This run uses the ASAP7 PDK with modified .lib files. The gates' delay, capacitance and power values were changed, so the results differ from those of the original ASAP7. The other PDK files (.lef, .gds, wire RC) are unchanged.

File: src/rtl/inference_sequencer.sv
// Runs one rank-order-coded inference at a time: launches the encoder, takes the first
// in-range output spike as the winning class (or times out), drains the encoder, reports.
//   state       | meaning
//   IDLE        | waiting for START/CONTINUOUS with an image loaded and encoder idle
//   LAUNCH      | one-cycle NEW_IMAGE pulse, counter and winner cleared
//   WAIT_ACCEPT | waiting for the encoder to drop RDY; timeout still counts
//   RUN         | capture armed; first class spike or timeout decides
//   DRAIN       | INFERENCE_RDY held until the encoder is idle again
//   DONE        | result published, image released, count bumped
module inference_sequencer #(
  parameter int TIMEOUT_CYCLES = 65535,
  parameter int TIMEOUT_BITS   = $clog2(TIMEOUT_CYCLES + 1),
  parameter int N_CLASSES      = 10,
  parameter int CLASS_BITS     = 4
) (
  input  logic                  CLK,
  input  logic                  RST,
  input  logic                  START,
  input  logic                  CONTINUOUS,
  input  logic                  IMAGE_VALID,
  output logic                  IMAGE_CONSUMED,
  input  logic                  ENCODER_RDY,
  output logic                  NEW_IMAGE,
  output logic                  INFERENCE_RDY,
  input  logic                  SPIKE_VALID,
  input  logic [CLASS_BITS-1:0] SPIKE_ID,
  output logic                  BUSY,
  output logic [CLASS_BITS-1:0] RESULT,
  output logic                  RESULT_VALID,
  output logic                  TIMEOUT,
  output logic [15:0]           IMAGE_COUNT
);

  typedef enum logic [2:0] {
    S_IDLE, S_LAUNCH, S_WAIT_ACCEPT, S_RUN, S_DRAIN, S_DONE
  } state_t;

  localparam logic [TIMEOUT_BITS-1:0] TERM_CNT  = TIMEOUT_BITS'(TIMEOUT_CYCLES - 1);
  localparam logic [CLASS_BITS-1:0]   N_CLS     = CLASS_BITS'(N_CLASSES);

  state_t                  state_q, state_d;
  logic [TIMEOUT_BITS-1:0] cnt_q, cnt_d;
  logic [CLASS_BITS-1:0]   winner_q, winner_d;
  logic                    flag_q, flag_d;
  logic [CLASS_BITS-1:0]   result_q, result_d;
  logic                    timeout_q, timeout_d;
  logic [15:0]             count_q, count_d;
  logic                    new_image_q, inf_rdy_q, done_q;

  logic [TIMEOUT_BITS-1:0] cnt_inc;
  logic                    at_term;
  logic                    spike_hit;

  assign cnt_inc   = (cnt_q == '1) ? cnt_q : cnt_q + 1'b1;
  assign at_term   = (cnt_q == TERM_CNT);
  assign spike_hit = SPIKE_VALID && (SPIKE_ID < N_CLS);

  always_comb begin
    state_d   = state_q;
    cnt_d     = cnt_q;
    winner_d  = winner_q;
    flag_d    = flag_q;
    result_d  = result_q;
    timeout_d = timeout_q;
    count_d   = count_q;
    case (state_q)
      S_IDLE: begin
        if ((START || CONTINUOUS) && IMAGE_VALID && ENCODER_RDY) state_d = S_LAUNCH;
      end
      S_LAUNCH: begin
        cnt_d    = '0;
        winner_d = '0;
        flag_d   = 1'b0;
        state_d  = S_WAIT_ACCEPT;
      end
      S_WAIT_ACCEPT: begin
        cnt_d = cnt_inc;
        if (at_term) begin
          winner_d = '1;
          flag_d   = 1'b1;
          state_d  = S_DRAIN;
        end else if (!ENCODER_RDY) begin
          state_d = S_RUN;
        end
      end
      S_RUN: begin
        cnt_d = cnt_inc;
        // A spike on the terminal-count cycle still wins over the timeout.
        if (spike_hit) begin
          winner_d = SPIKE_ID;
          flag_d   = 1'b0;
          state_d  = S_DRAIN;
        end else if (at_term) begin
          winner_d = '1;
          flag_d   = 1'b1;
          state_d  = S_DRAIN;
        end
      end
      S_DRAIN: begin
        if (ENCODER_RDY) begin
          result_d  = winner_q;
          timeout_d = flag_q;
          count_d   = count_q + 16'd1;
          state_d   = S_DONE;
        end
      end
      S_DONE:  state_d = S_IDLE;
      default: state_d = S_IDLE;
    endcase
  end

  // Pulse/level outputs come from their own flops so they never glitch on state decode.
  always_ff @(posedge CLK or posedge RST) begin
    if (RST) begin
      state_q     <= S_IDLE;
      cnt_q       <= '0;
      winner_q    <= '0;
      flag_q      <= 1'b0;
      result_q    <= '0;
      timeout_q   <= 1'b0;
      count_q     <= '0;
      new_image_q <= 1'b0;
      inf_rdy_q   <= 1'b0;
      done_q      <= 1'b0;
    end else begin
      state_q     <= state_d;
      cnt_q       <= cnt_d;
      winner_q    <= winner_d;
      flag_q      <= flag_d;
      result_q    <= result_d;
      timeout_q   <= timeout_d;
      count_q     <= count_d;
      new_image_q <= (state_d == S_LAUNCH);
      inf_rdy_q   <= (state_d == S_DRAIN);
      done_q      <= (state_d == S_DONE);
    end
  end

  assign BUSY           = (state_q != S_IDLE);
  assign NEW_IMAGE      = new_image_q;
  assign INFERENCE_RDY  = inf_rdy_q;
  assign RESULT_VALID   = done_q;
  assign IMAGE_CONSUMED = done_q;
  assign RESULT         = result_q;
  assign TIMEOUT        = timeout_q;
  assign IMAGE_COUNT    = count_q;

endmodule

File: config.mk
export PLATFORM = asap7
export DESIGN_NAME = inference_sequencer
export DESIGN_NICKNAME = d
export VERILOG_FILES = /design/src/rtl/inference_sequencer.sv
export SDC_FILE = /design/constraint.sdc
export NUM_CORES = 1
export LEC_CHECK = 0
export BUFFER_PORTS_ARGS = -buffer_cell BUFx4_ASAP7_75t_R
export CORE_MARGIN = 1
export CORE_UTILIZATION = 50
export CORNER = WC
export DETAILED_ROUTE_END_ITERATION = 8
export PLACE_DENSITY = 0.8
export SYNTH_ARGS = -nofsm -noshare
export SYNTH_HDL_FRONTEND = slang
export SYNTH_SLANG_ARGS = --single-unit
export WC_NLDM_LIB_FILES = /design/modified/asap7sc7p5t_AO_RVT_SS_nldm_211120.lib /design/modified/asap7sc7p5t_INVBUF_RVT_SS_nldm_220122.lib /design/modified/asap7sc7p5t_OA_RVT_SS_nldm_211120.lib /design/modified/asap7sc7p5t_SIMPLE_RVT_SS_nldm_211120.lib /design/modified/asap7sc7p5t_SEQ_RVT_SS_nldm_220123.lib
File: constraint.sdc
# times in ps, capacitances in fF
create_clock -name CLK -period 1104 [get_ports CLK]
set_input_delay 110.4 -clock CLK [delete_from_list [all_inputs] [get_ports CLK]]
set_output_delay 110.4 -clock CLK [all_outputs]
set_load 0.5 [all_outputs]
File: asap7_excerpts/config.mk
# Excerpt of asap7/config.mk
# A value set with ?= is a default, which the design's own settings replace.
export DONT_USE_CELLS          = *x1p*_ASAP7* *xp*_ASAP7*
export DONT_USE_CELLS          += SDF* ICG*
export MIN_ROUTING_LAYER       ?= M2
export MIN_CLK_ROUTING_LAYER   ?= M4
export MAX_ROUTING_LAYER       ?= M7
File: asap7_excerpts/tech.lef
# Excerpt of asap7/lef/asap7_tech_1x_201209.lef
LAYER M1
  TYPE ROUTING ;
  DIRECTION VERTICAL ;
  PITCH 0.036 ;
  WIDTH 0.018 ;
END M1
LAYER M2
  TYPE ROUTING ;
  DIRECTION HORIZONTAL ;
  WIDTH 0.018 ;
  PITCH 0.045 0.036 ;
END M2
LAYER M3
  TYPE ROUTING ;
  DIRECTION VERTICAL ;
  PITCH 0.036 ;
  WIDTH 0.018 ;
END M3
LAYER M4
  TYPE ROUTING ;
  DIRECTION HORIZONTAL ;
  PITCH 0.048 ;
  WIDTH 0.024 ;
END M4
LAYER M5
  TYPE ROUTING ;
  DIRECTION VERTICAL ;
  PITCH 0.048 ;
  WIDTH 0.024 ;
END M5
LAYER M6
  TYPE ROUTING ;
  DIRECTION HORIZONTAL ;
  PITCH 0.064 ;
  WIDTH 0.032 ;
END M6
LAYER M7
  TYPE ROUTING ;
  DIRECTION VERTICAL ;
  PITCH 0.064 ;
  WIDTH 0.032 ;
  TYPE ROUTING ;
  DIRECTION VERTICAL ;
END M7
# Excerpt of asap7/lef/asap7sc7p5t_28_R_1x_220121a.lef
SITE asap7sc7p5t
  CLASS CORE ;
  SIZE 0.054 BY 0.270 ;
END asap7sc7p5t
File: asap7_excerpts/setRC.tcl
# Excerpt of asap7/setRC.tcl
# kohm/um and fF/um, for estimates until the routed wires are extracted.
set_layer_rc -layer M2 -resistance 4.62311E-02 -capacitance 1.84542E-01
set_layer_rc -layer M3 -resistance 3.63251E-02 -capacitance 1.53955E-01
set_layer_rc -layer M4 -resistance 2.03083E-02 -capacitance 1.89434E-01
set_layer_rc -layer M5 -resistance 1.93005E-02 -capacitance 1.71593E-01
set_layer_rc -layer M6 -resistance 1.18619E-02 -capacitance 1.76146E-01
set_layer_rc -layer M7 -resistance 1.25311E-02 -capacitance 1.47030E-01
set_wire_rc -signal -resistance 3.23151E-02 -capacitance 1.73323E-01
set_wire_rc -clock -resistance 5.13971E-02 -capacitance 1.44549E-01
File: asap7_excerpts/modified/cells.lib
/* modified .lib (not the original values) */
/* An excerpt, not the whole library; the values are the modified ones that the flow read. It holds,
   for a selection of cell families, the type with the most instances after synthesis of run 1. Some
   cells of the worst setup path after layout of run 1 are included. Some of that path's arcs have
   their delay table, with only the index points near the path's slews and loads. Of an arc's
   conditions, only those that set its delay on the path are kept. The other tables are samples, cut
   to their first index points. Units and nominal conditions, the same in each file, are given once.
   Other cells, attributes and tables are omitted. */
/* /design/modified/asap7sc7p5t_AO_RVT_SS_nldm_211120.lib (modified) */
library (asap7sc7p5t_AO_RVT_SS_nldm_211120) {
  delay_model : table_lookup;
  capacitive_load_unit (1,ff);
  leakage_power_unit : "1pW";
  time_unit : "1ps";
  voltage_unit : "1V";
  nom_voltage : 0.63;
  lu_table_template (delay_template_7x7_x1) {
    variable_1 : input_net_transition;
    variable_2 : total_output_net_capacitance;
  }
  cell (AO21x1_ASAP7_75t_R) {
    area : 0.08748;
    leakage_power () {
      value : 1739.17;
    }
    pin (Y) {
      direction : output;
      function : "(A1 * A2) + (B)";
      max_capacitance : 46.08;
      timing () {
        related_pin : "A1";
        timing_sense : positive_unate;
        timing_type : combinational;
        cell_rise (delay_template_7x7_x1) {
          index_1 ("5, 10, 20");
          index_2 ("0.72, 1.44");
          values ( \
            "24.2851, 29.4528", \
            "25.5278, 30.6986", \
            "27.9315, 33.0685" \
          );
        }
      }
    }
    pin (A1) {
      direction : input;
      capacitance : 0.38588;
    }
    pin (A2) {
      direction : input;
      capacitance : 0.396189;
    }
    pin (B) {
      direction : input;
      capacitance : 0.396856;
    }
  }
}
/* /design/modified/asap7sc7p5t_INVBUF_RVT_SS_nldm_220122.lib (modified) */
library (asap7sc7p5t_INVBUF_RVT_SS_nldm_211120) {
  lu_table_template (delay_template_7x7_x1) {
    variable_1 : input_net_transition;
    variable_2 : total_output_net_capacitance;
  }
  power_lut_template (power_template_7x7_x1) {
    variable_1 : input_transition_time;
    variable_2 : total_output_net_capacitance;
  }
  cell (BUFx2_ASAP7_75t_R) {
    area : 0.0729;
    leakage_power () {
      value : 1037.25;
    }
    pin (Y) {
      direction : output;
      function : "A";
      max_capacitance : 92.16;
      timing () {
        related_pin : "A";
        timing_sense : positive_unate;
        timing_type : combinational;
        cell_rise (delay_template_7x7_x1) {
          index_1 ("5, 10, 20");
          index_2 ("1.44, 2.88, 5.76");
          values ( \
            "29.7767, 36.2399, 48.0258", \
            "32.0911, 38.5832, 50.2479", \
            "36.4743, 42.9079, 54.7047" \
          );
        }
      }
    }
    pin (A) {
      direction : input;
      capacitance : 0.379875;
    }
  }
  cell (INVx1_ASAP7_75t_R) {
    area : 0.04374;
    leakage_power () {
      value : 544.512;
    }
    pin (Y) {
      direction : output;
      function : "!A";
      max_capacitance : 46.08;
      timing () {
        related_pin : "A";
        timing_sense : negative_unate;
        timing_type : combinational;
        cell_rise (delay_template_7x7_x1) {
          index_1 ("5, 10");
          index_2 ("0.72, 1.44, 2.88");
          values ( \
            "14.0098, 20.6189, 33.669", \
            "16.5048, 23.1594, 36.2245" \
          );
        }
      }
      internal_power () {
        related_pin : "A";
        rise_power (power_template_7x7_x1) {
          index_1 ("5, 10");
          index_2 ("0.72, 1.44");
          values ( \
            "0.121766, 0.123645", \
            "0.118285, 0.120964" \
          );
        }
      }
    }
    pin (A) {
      direction : input;
      capacitance : 0.578766;
    }
  }
}
/* /design/modified/asap7sc7p5t_OA_RVT_SS_nldm_211120.lib (modified) */
library (asap7sc7p5t_OA_RVT_SS_nldm_211120) {
  lu_table_template (delay_template_7x7_x1) {
    variable_1 : input_net_transition;
    variable_2 : total_output_net_capacitance;
  }
  cell (OA21x2_ASAP7_75t_R) {
    area : 0.10206;
    leakage_power () {
      value : 1372.62;
    }
    pin (Y) {
      direction : output;
      function : "(A1 * B) + (A2 * B)";
      max_capacitance : 92.16;
      timing () {
        related_pin : "A1";
        timing_sense : positive_unate;
        timing_type : combinational;
        cell_rise (delay_template_7x7_x1) {
          index_1 ("5, 10");
          index_2 ("1.44, 2.88, 5.76");
          values ( \
            "29.8953, 35.6395, 45.6653", \
            "31.4111, 37.1632, 47.1923" \
          );
        }
      }
    }
    pin (A1) {
      direction : input;
      capacitance : 0.410404;
    }
    pin (A2) {
      direction : input;
      capacitance : 0.434339;
    }
    pin (B) {
      direction : input;
      capacitance : 0.425286;
    }
  }
}
/* /design/modified/asap7sc7p5t_SIMPLE_RVT_SS_nldm_211120.lib (modified) */
library (asap7sc7p5t_SIMPLE_RVT_SS_nldm_211120) {
  lu_table_template (delay_template_7x7_x1) {
    variable_1 : input_net_transition;
    variable_2 : total_output_net_capacitance;
  }
  power_lut_template (power_template_7x7_x1) {
    variable_1 : input_transition_time;
    variable_2 : total_output_net_capacitance;
  }
  cell (AND2x2_ASAP7_75t_R) {
    area : 0.08748;
    leakage_power () {
      value : 1332.49;
    }
    pin (Y) {
      direction : output;
      function : "(A * B)";
      max_capacitance : 92.16;
      timing () {
        related_pin : "A";
        timing_sense : positive_unate;
        timing_type : combinational;
        cell_rise (delay_template_7x7_x1) {
          index_1 ("5, 10");
          index_2 ("1.44, 2.88");
          values ( \
            "34.8479, 41.8353", \
            "36.6039, 43.5879" \
          );
        }
      }
    }
    pin (A) {
      direction : input;
      capacitance : 0.344572;
    }
    pin (B) {
      direction : input;
      capacitance : 0.377599;
    }
  }
  cell (NAND2x1_ASAP7_75t_R) {
    area : 0.08748;
    leakage_power () {
      value : 877.114;
    }
    pin (Y) {
      direction : output;
      function : "(!A) + (!B)";
      max_capacitance : 46.08;
    }
    pin (A) {
      direction : input;
      capacitance : 0.776915;
    }
    pin (B) {
      direction : input;
      capacitance : 0.776533;
    }
  }
  cell (NAND3x1_ASAP7_75t_R) {
    area : 0.16038;
    pin (Y) {
      direction : output;
      function : "(!A) + (!B) + (!C)";
      max_capacitance : 46.08;
      timing () {
        related_pin : "B";
        timing_sense : negative_unate;
        timing_type : combinational;
        cell_fall (delay_template_7x7_x1) {
          index_1 ("80, 160, 320");
          index_2 ("0.72, 1.44");
          values ( \
            "38.0563, 46.3307", \
            "45.5485, 57.2968", \
            "49.9354, 66.9341" \
          );
        }
      }
    }
    pin (A) {
      direction : input;
      capacitance : 1.01245;
    }
    pin (B) {
      direction : input;
      capacitance : 0.983732;
    }
    pin (C) {
      direction : input;
      capacitance : 0.940195;
    }
  }
  cell (NOR2x1_ASAP7_75t_R) {
    area : 0.08748;
    leakage_power () {
      value : 1393.11;
    }
    pin (Y) {
      direction : output;
      function : "(!A * !B)";
      max_capacitance : 46.08;
      timing () {
        related_pin : "A";
        timing_sense : negative_unate;
        timing_type : combinational;
        cell_rise (delay_template_7x7_x1) {
          index_1 ("5, 10, 20");
          index_2 ("0.72, 1.44");
          values ( \
            "23.1482, 30.8674", \
            "25.8575, 33.6339", \
            "30.5477, 38.3822" \
          );
        }
      }
    }
    pin (A) {
      direction : input;
      capacitance : 0.959009;
    }
    pin (B) {
      direction : input;
      capacitance : 0.974767;
    }
  }
  cell (OR3x1_ASAP7_75t_R) {
    area : 0.08748;
    leakage_power () {
      value : 1189.72;
    }
    pin (Y) {
      direction : output;
      function : "(A) + (B) + (C)";
      max_capacitance : 46.08;
    }
    pin (A) {
      direction : input;
      capacitance : 0.58213;
    }
    pin (B) {
      direction : input;
      capacitance : 0.541557;
    }
    pin (C) {
      direction : input;
      capacitance : 0.542109;
    }
  }
  cell (OR5x1_ASAP7_75t_R) {
    area : 0.11664;
    pin (Y) {
      direction : output;
      function : "(A) + (B) + (C) + (D) + (E)";
      max_capacitance : 46.08;
      timing () {
        related_pin : "E";
        timing_sense : positive_unate;
        timing_type : combinational;
        cell_fall (delay_template_7x7_x1) {
          index_1 ("40, 80, 160");
          index_2 ("0.72, 1.44, 2.88");
          values ( \
            "129.018, 140.909, 159.735", \
            "137.714, 149.559, 168.307", \
            "148.045, 160.47, 179.891" \
          );
        }
      }
    }
    pin (A) {
      direction : input;
      capacitance : 0.512041;
    }
    pin (B) {
      direction : input;
      capacitance : 0.460823;
    }
    pin (C) {
      direction : input;
      capacitance : 0.459186;
    }
    pin (D) {
      direction : input;
      capacitance : 0.460542;
    }
    pin (E) {
      direction : input;
      capacitance : 0.49997;
    }
  }
  cell (TIEHIx1_ASAP7_75t_R) {
    area : 0.04374;
    leakage_power () {
      value : 0.677112;
    }
    pin (H) {
      direction : output;
      function : "1";
    }
  }
  cell (XNOR2x1_ASAP7_75t_R) {
    area : 0.17496;
    pin (Y) {
      direction : output;
      function : "(A * B) + (!A * !B)";
      max_capacitance : 46.08;
      timing () {
        related_pin : "B";
        timing_sense : negative_unate;
        timing_type : combinational;
        when : "!A";
        cell_rise (delay_template_7x7_x1) {
          index_1 ("40, 80");
          index_2 ("0.72, 1.44");
          values ( \
            "21.7739, 27.0012", \
            "27.0256, 33.4457" \
          );
        }
      }
    }
    pin (A) {
      direction : input;
      capacitance : 1.36524;
    }
    pin (B) {
      direction : input;
      capacitance : 1.37388;
    }
  }
  cell (XNOR2x2_ASAP7_75t_R) {
    area : 0.16038;
    leakage_power () {
      value : 2853.57;
    }
    pin (Y) {
      direction : output;
      function : "(A * B) + (!A * !B)";
      max_capacitance : 92.16;
      internal_power () {
        related_pin : "B";
        when : "!A";
        rise_power (power_template_7x7_x1) {
          index_1 ("5, 10");
          index_2 ("1.44, 2.88");
          values ( \
            "0.493405, 0.500444", \
            "0.48889, 0.495781" \
          );
        }
      }
    }
    pin (A) {
      direction : input;
      capacitance : 0.884147;
    }
    pin (B) {
      direction : input;
      capacitance : 0.841615;
    }
  }
}
/* /design/modified/asap7sc7p5t_SEQ_RVT_SS_nldm_220123.lib (modified) */
library (asap7sc7p5t_SEQ_RVT_SS_nldm_220123) {
  lu_table_template (delay_template_7x7) {
    variable_1 : input_net_transition;
    variable_2 : total_output_net_capacitance;
  }
  power_lut_template (passive_power_template_7x1) {
    variable_1 : input_transition_time;
  }
  cell (DFFASRHQNx1_ASAP7_75t_R) {
    area : 0.37908;
    leakage_power () {
      value : 4685.14;
    }
    pin (QN) {
      direction : output;
      function : "IQN";
      max_capacitance : 46.08;
      timing () {
        related_pin : "CLK";
        timing_sense : non_unate;
        timing_type : rising_edge;
        cell_rise (delay_template_7x7) {
          index_1 ("40, 80, 160");
          index_2 ("5.76, 11.52");
          values ( \
            "160.852, 208.254", \
            "174.153, 221.542", \
            "192.936, 240.325" \
          );
        }
      }
    }
    pin (CLK) {
      direction : input;
      capacitance : 0.329826;
      internal_power () {
        when : "(!D * !RESETN * !SETN * !QN)";
        rise_power (passive_power_template_7x1) {
          index_1 ("5, 10, 20");
          values ( \
            "0.352365, 0.349755, 0.345622" \
          );
        }
      }
    }
    pin (D) {
      direction : input;
      capacitance : 0.401136;
    }
    pin (RESETN) {
      direction : input;
      capacitance : 0.535059;
    }
    pin (SETN) {
      direction : input;
      capacitance : 0.780072;
    }
    ff (IQN,IQNN) {
      clear : "!SETN";
      clocked_on : "CLK";
      next_state : "!D";
      preset : "!RESETN";
    }
  }
}
Results with the modified .lib:
# == Use of the excerpt's cells after synthesis of run 1 ==
# synth_cells_by_type
cell_type,n,total_area_um2
DFFASRHQNx1,48,18.196
INVx1,41,1.793
BUFx2,18,1.312
XNOR2x2,17,2.726
AND2x2,17,1.487
OR3x1,15,1.312
OA21x2,10,1.021
NAND2x1,9,0.787
AO21x1,8,0.700
OR5x1,5,0.583
NOR2x1,5,0.437
NAND3x1,2,0.321
XNOR2x1,1,0.175
TIEHIx1,1,0.044
other types (12),52,5.788
total,249,36.683

# == Worst setup path after layout of run 1, arc by arc ==
# With extracted wires. A load is pins plus wire; the timer also models wire resistance, so a delay can differ from the table's value at that load.
# layout_path_start
path_kind,register to register
launch_clock_arrival_ps,94.0
# layout_arcs
cell_type,pins,edges,wire_delay_in_ps,input_transition_ps,load_fF,arc_delay_ps,t_out_ps
DFFASRHQNx1,CLK -> QN,rise -> rise,0.0,66.4,6.91,178.9,272.9
NAND3x1,B -> Y,rise -> fall,0.5,145.8,1.36,54.1,327.5
OR5x1,D -> Y,fall -> fall,0.2,61.8,4.70,182.4,510.0
OR5x1,C -> Y,fall -> fall,0.2,120.8,3.71,182.4,692.7
OR5x1,E -> Y,fall -> fall,0.5,101.1,1.45,152.5,845.7
XNOR2x1,B -> Y,fall -> rise,0.1,58.6,0.57,23.0,868.8
# layout_path_end
t_arrival_ps,868.9
required_time_ps,1169.0
path_slack_ps,300.1

Results with the modified .lib:
==> results of run 1 <==
-- area by class of cell --
cell class	instances	area [um^2]	share of cell area
sequential	48	18.2	0.419
multi-input combinational	138	15.0	0.347
timing repair buffer	37	3.82	0.0880
tie	48	2.10	0.0484
inverter	41	1.81	0.0417
tap	62	1.81	0.0417
clock buffer	6	0.481	0.0111
clock inverter	2	0.146	0.00336
-- cells in the final DEF (no fill, tap or decap), types with 2 or more instances in the layout --
cell	count
INVx2	2
BUFx4	36
INVx1	40
OR3x1	15
NAND3x1	2
AND2x2	17
OR4x1	11
AO21x1	8
XOR2x2	5
NAND2x1	9
NOR2x1	5
AND4x1	4
OR2x2	3
DFFASRHQNx1	48
OA21x2	10
OAI21x1	8
AND3x1	10
XNOR2x2	17
BUFx2	5
OA211x2	2
OR5x1	5
TIEHIx1	48
AOI22x1	4
-- metrics by stage --
stage	hold slack, ps	worst slack, ps	util	power (mW)
after floorplan	97.6	367	-	0.122
after global placement	102	324	0.599	0.128
after detailed placement	102	310	0.599	0.128
after CTS	48.4	299	0.608	0.145
after global routing	46.0	281	0.608	0.149
final	52.1	300	0.608	0.145
-- routing by layer --
| layer | global-route usage | vias up | routed length [um] |
|---|---|---|---|
| M7 | 0 | - | 0 |
| M6 | 0 | 0 | 0 |
| M5 | 0.0205 | 0 | 19 |
| M4 | 0.0201 | 22 | 36 |
| M3 | 0.123 | 94 | 273 |
| M2 | 0.154 | 1251 | 225 |
| M1 | - | 886 | - |
-- worst reg2reg max path, delay by kind of cell, from the launching register on --
family / cells / stage delay, ps
DFF: 1 / 179
and+or+nand+nor: 4 / 573
xor gates and xnor gates: 1 / 23
-- worst min-delay path by stage --
stage                           start          end  slack [ps]  cells after the start
after floorplan           winner_q[0]  winner_q[0]          98                      1
final                     ENCODER_RDY   state_q[0]          52                      3
after global routing      ENCODER_RDY   state_q[0]          46                      3
after detailed placement  winner_q[0]  winner_q[0]         102                      1
after CTS                 ENCODER_RDY   state_q[0]          48                      3
after global placement    winner_q[0]  winner_q[0]         102                      1
-- power by group --
group          internal, mW  leakage [nW]  switching (mW)
logic                0.0325           255          0.0168
clock network       0.00740          5.26          0.0107
registers            0.0690           117         0.00802
-- sequential cells by signal, indices dropped and copies added, names as in the netlist --
register / count
NEW_IMAGE: 1
INFERENCE_RDY: 1
IMAGE_COUNT: 16
cnt_q: 16
state_q: 3
winner_q: 4
IMAGE_CONSUMED: 1
RESULT: 4
flag_q: 1
TIMEOUT: 1
-- logic make-up (layout without fill, tap and decap cells) --
family                    after synthesis  after routing  synth area share
AOI/OAI and AO/OA                      33             33            0.0978
other                                   1             48           0.00119
DFF                                    48             48             0.496
xor gates and xnor gates               23             23             0.101
buffers and inverters                  62             86            0.0926
and+or+nand+nor                        82             82             0.211
==> results.md, run 1 <==
* Slew Viols, Final at 0
* Path type of the worst setup path: flip-flop to flip-flop
* Antenna diodes at 0
* Crit. Startpoint: state_q[0]
* Drt pass-1 iters at 2
* FFs w/ async S/R, synth at 1.00
* Post-DR wirelength/cell at 1.45 um
* Share of post-route cells with drive strength above 1 at 0.313
* Status: complete, no violations
* Least-Margin Pin Slew at 223 ps
* Setup TNS Final at 0 ps
* Crit path largest cell delay at around 180 ps
* Htree depth at 2
* Nets at 330
* PostCTS Resize Cnt at 0
* Total grt overflow at 0
* Clock transition at the registers of the reported paths at roughly 66 ps
* # setup viols final at 0
* Cell with the most instances after synthesis: DFFASRHQNx1
* Filler cells at 397
* GP Congestion at 0.541
* Rows at 31
* Cells along the critical path: NAND3x1 -> OR5x1 -> OR5x1 -> OR5x1 -> XNOR2x1
* Max-cap violations at 0
* Worst-path maximum fanout at 9
* Gr usage total at 0.0646
* WP buf/inv at 0
* Detailed placement HPWL at 422 um
* Num CTS Buffers at 5
* Critical Path AT at 869 ps
* Seq cells post-synth at 48
* RSZ-0062 raised after global routing: no
* Io pins at 37
* Layout area overhead at 18.3%
* Worst flop-to-flop path startpoint: state_q[0]
* Slew Limit Headroom at 0.303
* Hold/Removal Path Class: input pin to flip-flop
* TritonCTS clock tree: done
* Cell area after layout at 43.4 um^2
* CP required at 1169 ps
* Worst r2r dst: IMAGE_COUNT[15]
* Final min period at 804 ps
* Largest net degree at the start of global routing at 49
* Remaining DRCs at 0
* Synth area leaders: DFFASRHQNx1, XNOR2x2, INVx1
* Seq/Total Area, Yosys at 0.496
* Syn avg cell area at 0.147 um^2
* Die area at 112 um^2
* Final clock skew at 9.46 ps
* Synth top area share at 0.496
* Crit path max-delay family: simple AND/OR/NAND/NOR gates
* Leading area contributor after synthesis: DFFASRHQNx1
* Stages on the worst setup path at 5
* Pwr dens at between 3000 and 4000 nW/um^2
* CP dominant cell by count: OR5x1
* Hold_buf cts at 0
* Reg-to-reg slack, setup at 300 ps
* Final ANT Viol Nets at 0
* FMAX at 1.24 GHz
* Routed vias at 2253
* Avg Vias per Cell at 5.90
* Final period util at 0.728
* CTS root buffer: BUFx2
* Core outline area at 71.4 um^2
* CP Capture Type: flip-flop
* Synth warn at 1
* Worst r2r path cells at 5
* DRT Wirelength at between 500 and 600 um
* Pleak at 377 nW
* Distinct cell type count after synthesis at 26
* Fin. Hold Viols at 0
* DRT iter0 DRCs at 54
* Die width at 10.6 um
* # clock sinks at 48
* Clk buf depth at 2
* Clk Latency, worst-skew pair at 96 ps
* Post-CTS Setup Bufs at 0
* Final cell count without fillers at 382
* Worst setup endpoint: IMAGE_COUNT[15]
* Port bufs at 36
* Cell Area, Synth at 36.7 um^2
* Post-place instance area at 42.8 um^2
* Cell count after synthesis at around 250
* Worst vdd ir at a little over 0.001 V
* Nature of the critical path startpoint: flip-flop
* Synth cell count leaders: DFFASRHQNx1, INVx1, BUFx2
* Dominant synthesized flop cell: DFFASRHQNx1
* Number of global-route vias before repair at 2145
* Die height at 10.6 um
* First-pass GRT wire length at 948 um
* Initial Utilization at 0.514
* Post-Place Cells at 374
* CP max-delay cell: OR5x1
Power figures use the tool's default switching activity.
==> run 2: changes to the inputs <==
- PLACE_DENSITY: 0.8 -> 0.83
- clock period: 1104 -> 645 ps (I/O delays scaled with it)
Results with the modified .lib:
==> results.md, run 2 (same netlist as run 1, synthesis figures left out) <==
* Hold_buf cts at 0
* Worst-path maximum fanout at 4
* Clk Latency, worst-skew pair at 95 ps
* Final clock skew at 8.64 ps
* Nature of the critical path startpoint: flip-flop
* Crit path max-delay family: simple AND/OR/NAND/NOR gates
* Layout area overhead at 26.4%
* Nets at 349
* Final min period at a little under 700 ps
* Die area at 112 um^2
* Rows at 31
* Path type of the worst setup path: flip-flop to flip-flop
* Max-cap violations at 0
* Largest net degree at the start of global routing at 49
* Initial Utilization at 0.514
* Cells along the critical path: OR2x2 -> OR5x1 -> OR5x1 -> OR5x1 -> XNOR2x1
* Status: finished with violations
* Slew Limit Headroom at 0.260
* RSZ-0062 raised after global routing: yes
* Number of global-route vias before repair at 2332
* First-pass GRT wire length at between 1000 and 1500 um
* FMAX at 1.45 GHz
* GP Congestion at ~0.51
* Remaining DRCs at 0
* CTS root buffer: BUFx2
* TritonCTS clock tree: done
* Critical Path AT at about 760 ps
* Worst vdd ir at roughly 0.0017 V
* CP Capture Type: flip-flop
* Least-Margin Pin Slew at about 240 ps
* Share of post-route cells with drive strength above 1 at 0.351
* Final period util at 1.07
* # setup viols final at 8
* Violated checks: negative setup slack
* Filler cells at 377
* Clock transition at the registers of the reported paths at 69 ps
* DRT iter0 DRCs at 29
* Post-DR wirelength/cell at 1.47 um
* Clk buf depth at 2
* Gr usage total at 0.0686
* Die height at 10.6 um
* Avg Vias per Cell at 5.89
* # clock sinks at 48
* Fin util at 0.649
* CP max-delay cell: OR5x1
* Drt pass-1 iters at 4
* Hold/Removal Path Class: input pin to asynchronous set/reset pin
* Final ANT Viol Nets at 0
* WP buf/inv at 0
* Die width at ~11 um
* Fin Hold WS at 13.4 ps
* Antenna diodes at 0
* Routed vias at around 2400
* Port bufs at 36
* Htree depth at 2
* Tot Pwr at approximately 270 uW
* Final cell count without fillers at between 400 and 500
* Total grt overflow at 0
* Io pins at 37
* CP dominant cell by count: OR5x1
* Setup TNS Final at -179 ps
* PnR worst setup slack at -44.8 ps
* Num CTS Buffers at 5
* Fin. Hold Viols at 0
* Most frequent cells in the layout: DFFASRHQNx1, TIEHIx1, INVx1, BUFx4, BUFx6f
* Pwr dens at 5780 nW/um^2
* Crit path largest cell delay at 159 ps
* Post-Place Cells at 392
* Detailed placement HPWL at 460 um
* Pleak at between 400 and 500 nW
* CP required at 717 ps
* Core outline area at 71.4 um^2
* Slew Viols, Final at 0
* DRT Wirelength at 590 um
-- run 2: worst paths after layout --
| kind | startpoint | end | slack, ps | cells after the start |
|---|---|---|---|---|
| setup / recovery | IMAGE_COUNT[0] | IMAGE_COUNT[15] | -45 | 5 |
| hold / removal | RST | IMAGE_COUNT[6] | 13 | 3 |
| setup reg to reg | IMAGE_COUNT[0] | IMAGE_COUNT[15] | -45 | 5 |
| hold reg to reg | winner_q[0] | winner_q[0] | 100 | 1 |
| max in group asynchronous | RST | cnt_q[10] | 573 | 3 |
| min in group CLK | IMAGE_VALID | NEW_IMAGE | 22 | 3 |
-- run 2: layer usage --
metal / wire length (um) / GRT usage / vias up
M4: 40 / 0.0194 / 21
M7: 0 / 0 / -
M1: - / - / 924
M6: 0 / 0 / 0
M2: 227 / 0.149 / 1314
M5: 18 / 0.0198 / 0
M3: 303 / 0.145 / 104
-- run 2: layout make-up --
| cell class | instances | area, um^2 | area share |
|---|---|---|---|
| Tap cell | 62 | 1.81 | 0.0390 |
| Sequential cell | 48 | 18.2 | 0.393 |
| Clock buffer | 6 | 0.481 | 0.0104 |
| Inverter | 41 | 1.81 | 0.0390 |
| Tie cell | 48 | 2.10 | 0.0453 |
| Timing Repair Buffer | 56 | 6.59 | 0.142 |
| Clock inverter | 2 | 0.146 | 0.00315 |
| Multi-Input combinational cell | 138 | 15.2 | 0.328 |
-- run 2: what timing repair did --
action | 4_1_cts | 5_1_grt
hold endpoints to repair | 0 | 0
pin swaps | 4 | 5
endpoints found under the setup margin | 8 | 11
setup buffers | 0 | 1
gates resized for setup | 2 | 1
-- run 2: worst reg2reg max path, stage by stage (launching register included) --
cell and delay [ps]:
DFFASRHQNx1 136, OR2x2 81, OR5x1 116, OR5x1 159, OR5x1 151, XNOR2x1 24
-- run 2: where the power goes --
part           internal, mW  switching, mW  total [mW]
clock                0.0128         0.0182      0.0310
combinational        0.0731         0.0366       0.110
sequential            0.118        0.00881       0.127
-- run 2: through the flow --
step | cell area, um^2 | setup slack [ps]
floorplan | 38.7 | -74.6
global placement | 45.4 | -34.2
detailed placement | 45.4 | -45.3
CTS | 46.1 | -48.0
global route | 46.3 | -59.2
finish | 46.3 | -44.8
==> run 3: changes to the inputs <==
- REMOVE_ABC_BUFFERS: not set -> 1
Results with the modified .lib:
==> results.md, run 3 (same netlist as run 1, synthesis figures left out) <==
* # setup viols final at 7
* Gr usage total at 0.0688
* Die area at 112 um^2
* Routed vias at 2398
* Final min period at 683 ps
* Most frequent cells in the layout: DFFASRHQNx1, TIEHIx1, INVx1, BUFx4, BUFx6f
* Worst vdd ir at 0.00217 V
* Num CTS Buffers at 5
* Worst flop-to-flop path startpoint: IMAGE_COUNT[1]
* Crit path max-delay family: simple AND/OR/NAND/NOR gates
* CP Capture Type: flip-flop
* Clock transition at the registers of the reported paths at 68 ps
* Io pins at 37
* Pre-CTS setup slack at -65.5 ps
* GR Util M3 at 0.138
* Status: finished with violations
* Final clock skew at around 10 ps
* Hold/Removal Path Class: input pin to asynchronous set/reset pin
* Final period util at 1.06
* CP required at 718 ps
* Least-Margin Pin Slew at 239 ps
* Final ANT Viol Nets at 0
* Grt M4 use at 0.0263
* Antenna diodes at 0
* Die width at between 10 and 15 um
* TritonCTS clock tree: done
* DRT iter0 DRCs at 39
* M2 Resource Use GR at 0.154
* GP Congestion at 0.510
* DRT Wirelength at ~600 um
* Post-place instance area at 45.4 um^2
* Die height at 10.6 um
* Crit path largest cell delay at 149 ps
* Avg Vias per Cell at 5.92
* Clk Latency, worst-skew pair at approximately 95 ps
* Total grt overflow at 0
* Worst r2r dst: IMAGE_COUNT[13]
* RSZ-0062 raised after global routing: yes
* Path type of the worst setup path: flip-flop to flip-flop
* Htree depth at 2
* Fin Hold WS at 15.3 ps
* Crit. Startpoint: IMAGE_COUNT[1]
* Stages on the worst setup path at 6
* Critical Path AT at 756 ps
* # clock sinks at 48
* Post-DR wirelength/cell at ~1.5 um
* Reg-to-reg slack, setup at -38 ps
* Initial Utilization at 0.514
* CP max-delay cell: OR5x1
* CP dominant cell by count: OR5x1
* Cell area after layout at 46.9 um^2
* WP buf/inv at 1
* Drt pass-1 iters at 3
* Rows at 31
* Pwr dens at roughly 5800 nW/um^2
* Nature of the critical path startpoint: flip-flop
* FMAX at between 1 and 1.5 GHz
* Cells along the critical path: OR2x2 -> OR5x1 -> OR5x1 -> BUFx6f -> OR3x1 -> XNOR2x2
* Detailed placement HPWL at 452 um
* Port bufs at 36
* Nets at around 350
* Remaining DRCs at 0
* Largest net degree at the start of global routing at 49
* Worst r2r path cells at 6
* Clk buf depth at 2
* Pleak at 431 nW
* Slew Limit Headroom at 0.253
* PnR worst setup slack at -37.9 ps
* Max-cap violations at 0
* Worst-path maximum fanout at 3
* Number of global-route vias before repair at 2286
* Violated checks: negative setup slack
* First-pass GRT wire length at 1010 um
* CTS root buffer: BUFx2
* Core outline area at 71.4 um^2
* Slew Viols, Final at 0
* Busiest grt layer: M2
* Fin. Hold Viols at 0
* Share of post-route cells with drive strength above 1 at 0.359
* Layout area overhead at 27.7%
==> run 3: changes by cell type in the layout (fill, tap and decap cells not counted) <==
cell / previous run / this run
BUFx6f: 20 / 23
INVx3: 2 / 1
BUFx2: 5 / 7
==> run 3: repair_timing <==
action | in CTS | in global routing
pin swaps | 17 | 9
hold buffers | 0 | 1
setup endpoints to repair | 16 | 17
resized for setup | 0 | 3
setup buffers | 3 | 1
cloned | 0 | 0
endpoints found under the hold margin | 0 | 1
==> run 3: worst max path at each step <==
stage | endpoint | slack [ps]
3_5_place_dp | IMAGE_COUNT[15] | -66
3_3_place_gp | IMAGE_COUNT[15] | -50
6_report | IMAGE_COUNT[13] | -38
2_1_floorplan | IMAGE_COUNT[15] | -110
5_1_grt | IMAGE_COUNT[13] | -51
4_1_cts | IMAGE_COUNT[15] | -40
==> run 3: report_power, final <==
part	internal [mW]	total [mW]	switching [mW]
Combinational	0.0754	0.113	0.0373
Clock	0.0136	0.0310	0.0174
Sequential	0.118	0.127	0.00889
==> run 3: layout make-up <==
cell class	count	area [um^2]
Multi-Input combinational cell	138	15.2
Inverter	41	1.81
Timing Repair Buffer	60	7.10
Clock inverter	1	0.0729
Fill cell	337	24.6
Clock buffer	7	0.554
Tie cell	48	2.10
Tap cell	62	1.81
Sequential cell	48	18.2
==> run 3: through the flow <==
step | util | TNS (ps) | power, mW | std cells
detailed placement | 0.636 | -228 | 0.240 | 392
CTS | 0.651 | -140 | 0.269 | 403
global route | 0.656 | -307 | 0.279 | 405
finish | 0.656 | -142 | 0.271 | 405
floorplan | - | -376 | 0.192 | 275
global placement | 0.636 | -142 | 0.238 | 392
==> run 3: routing by layer <==
| layer | wire, um | share of wire | vias up |
|---|---|---|---|
| M1 | - | - | 931 |
| M2 | 225 | 0.38 | 1340 |
| M3 | 303 | 0.51 | 108 |
| M4 | 51 | 0.086 | 19 |
| M5 | 14 | 0.024 | 0 |
| M6 | 0 | 0 | 0 |
| M7 | 0 | 0 | - |
==> run 3: tightest hold or removal path: stages <==
cell and delay, ps:
BUFx4 42, INVx2 16, BUFx6f 61
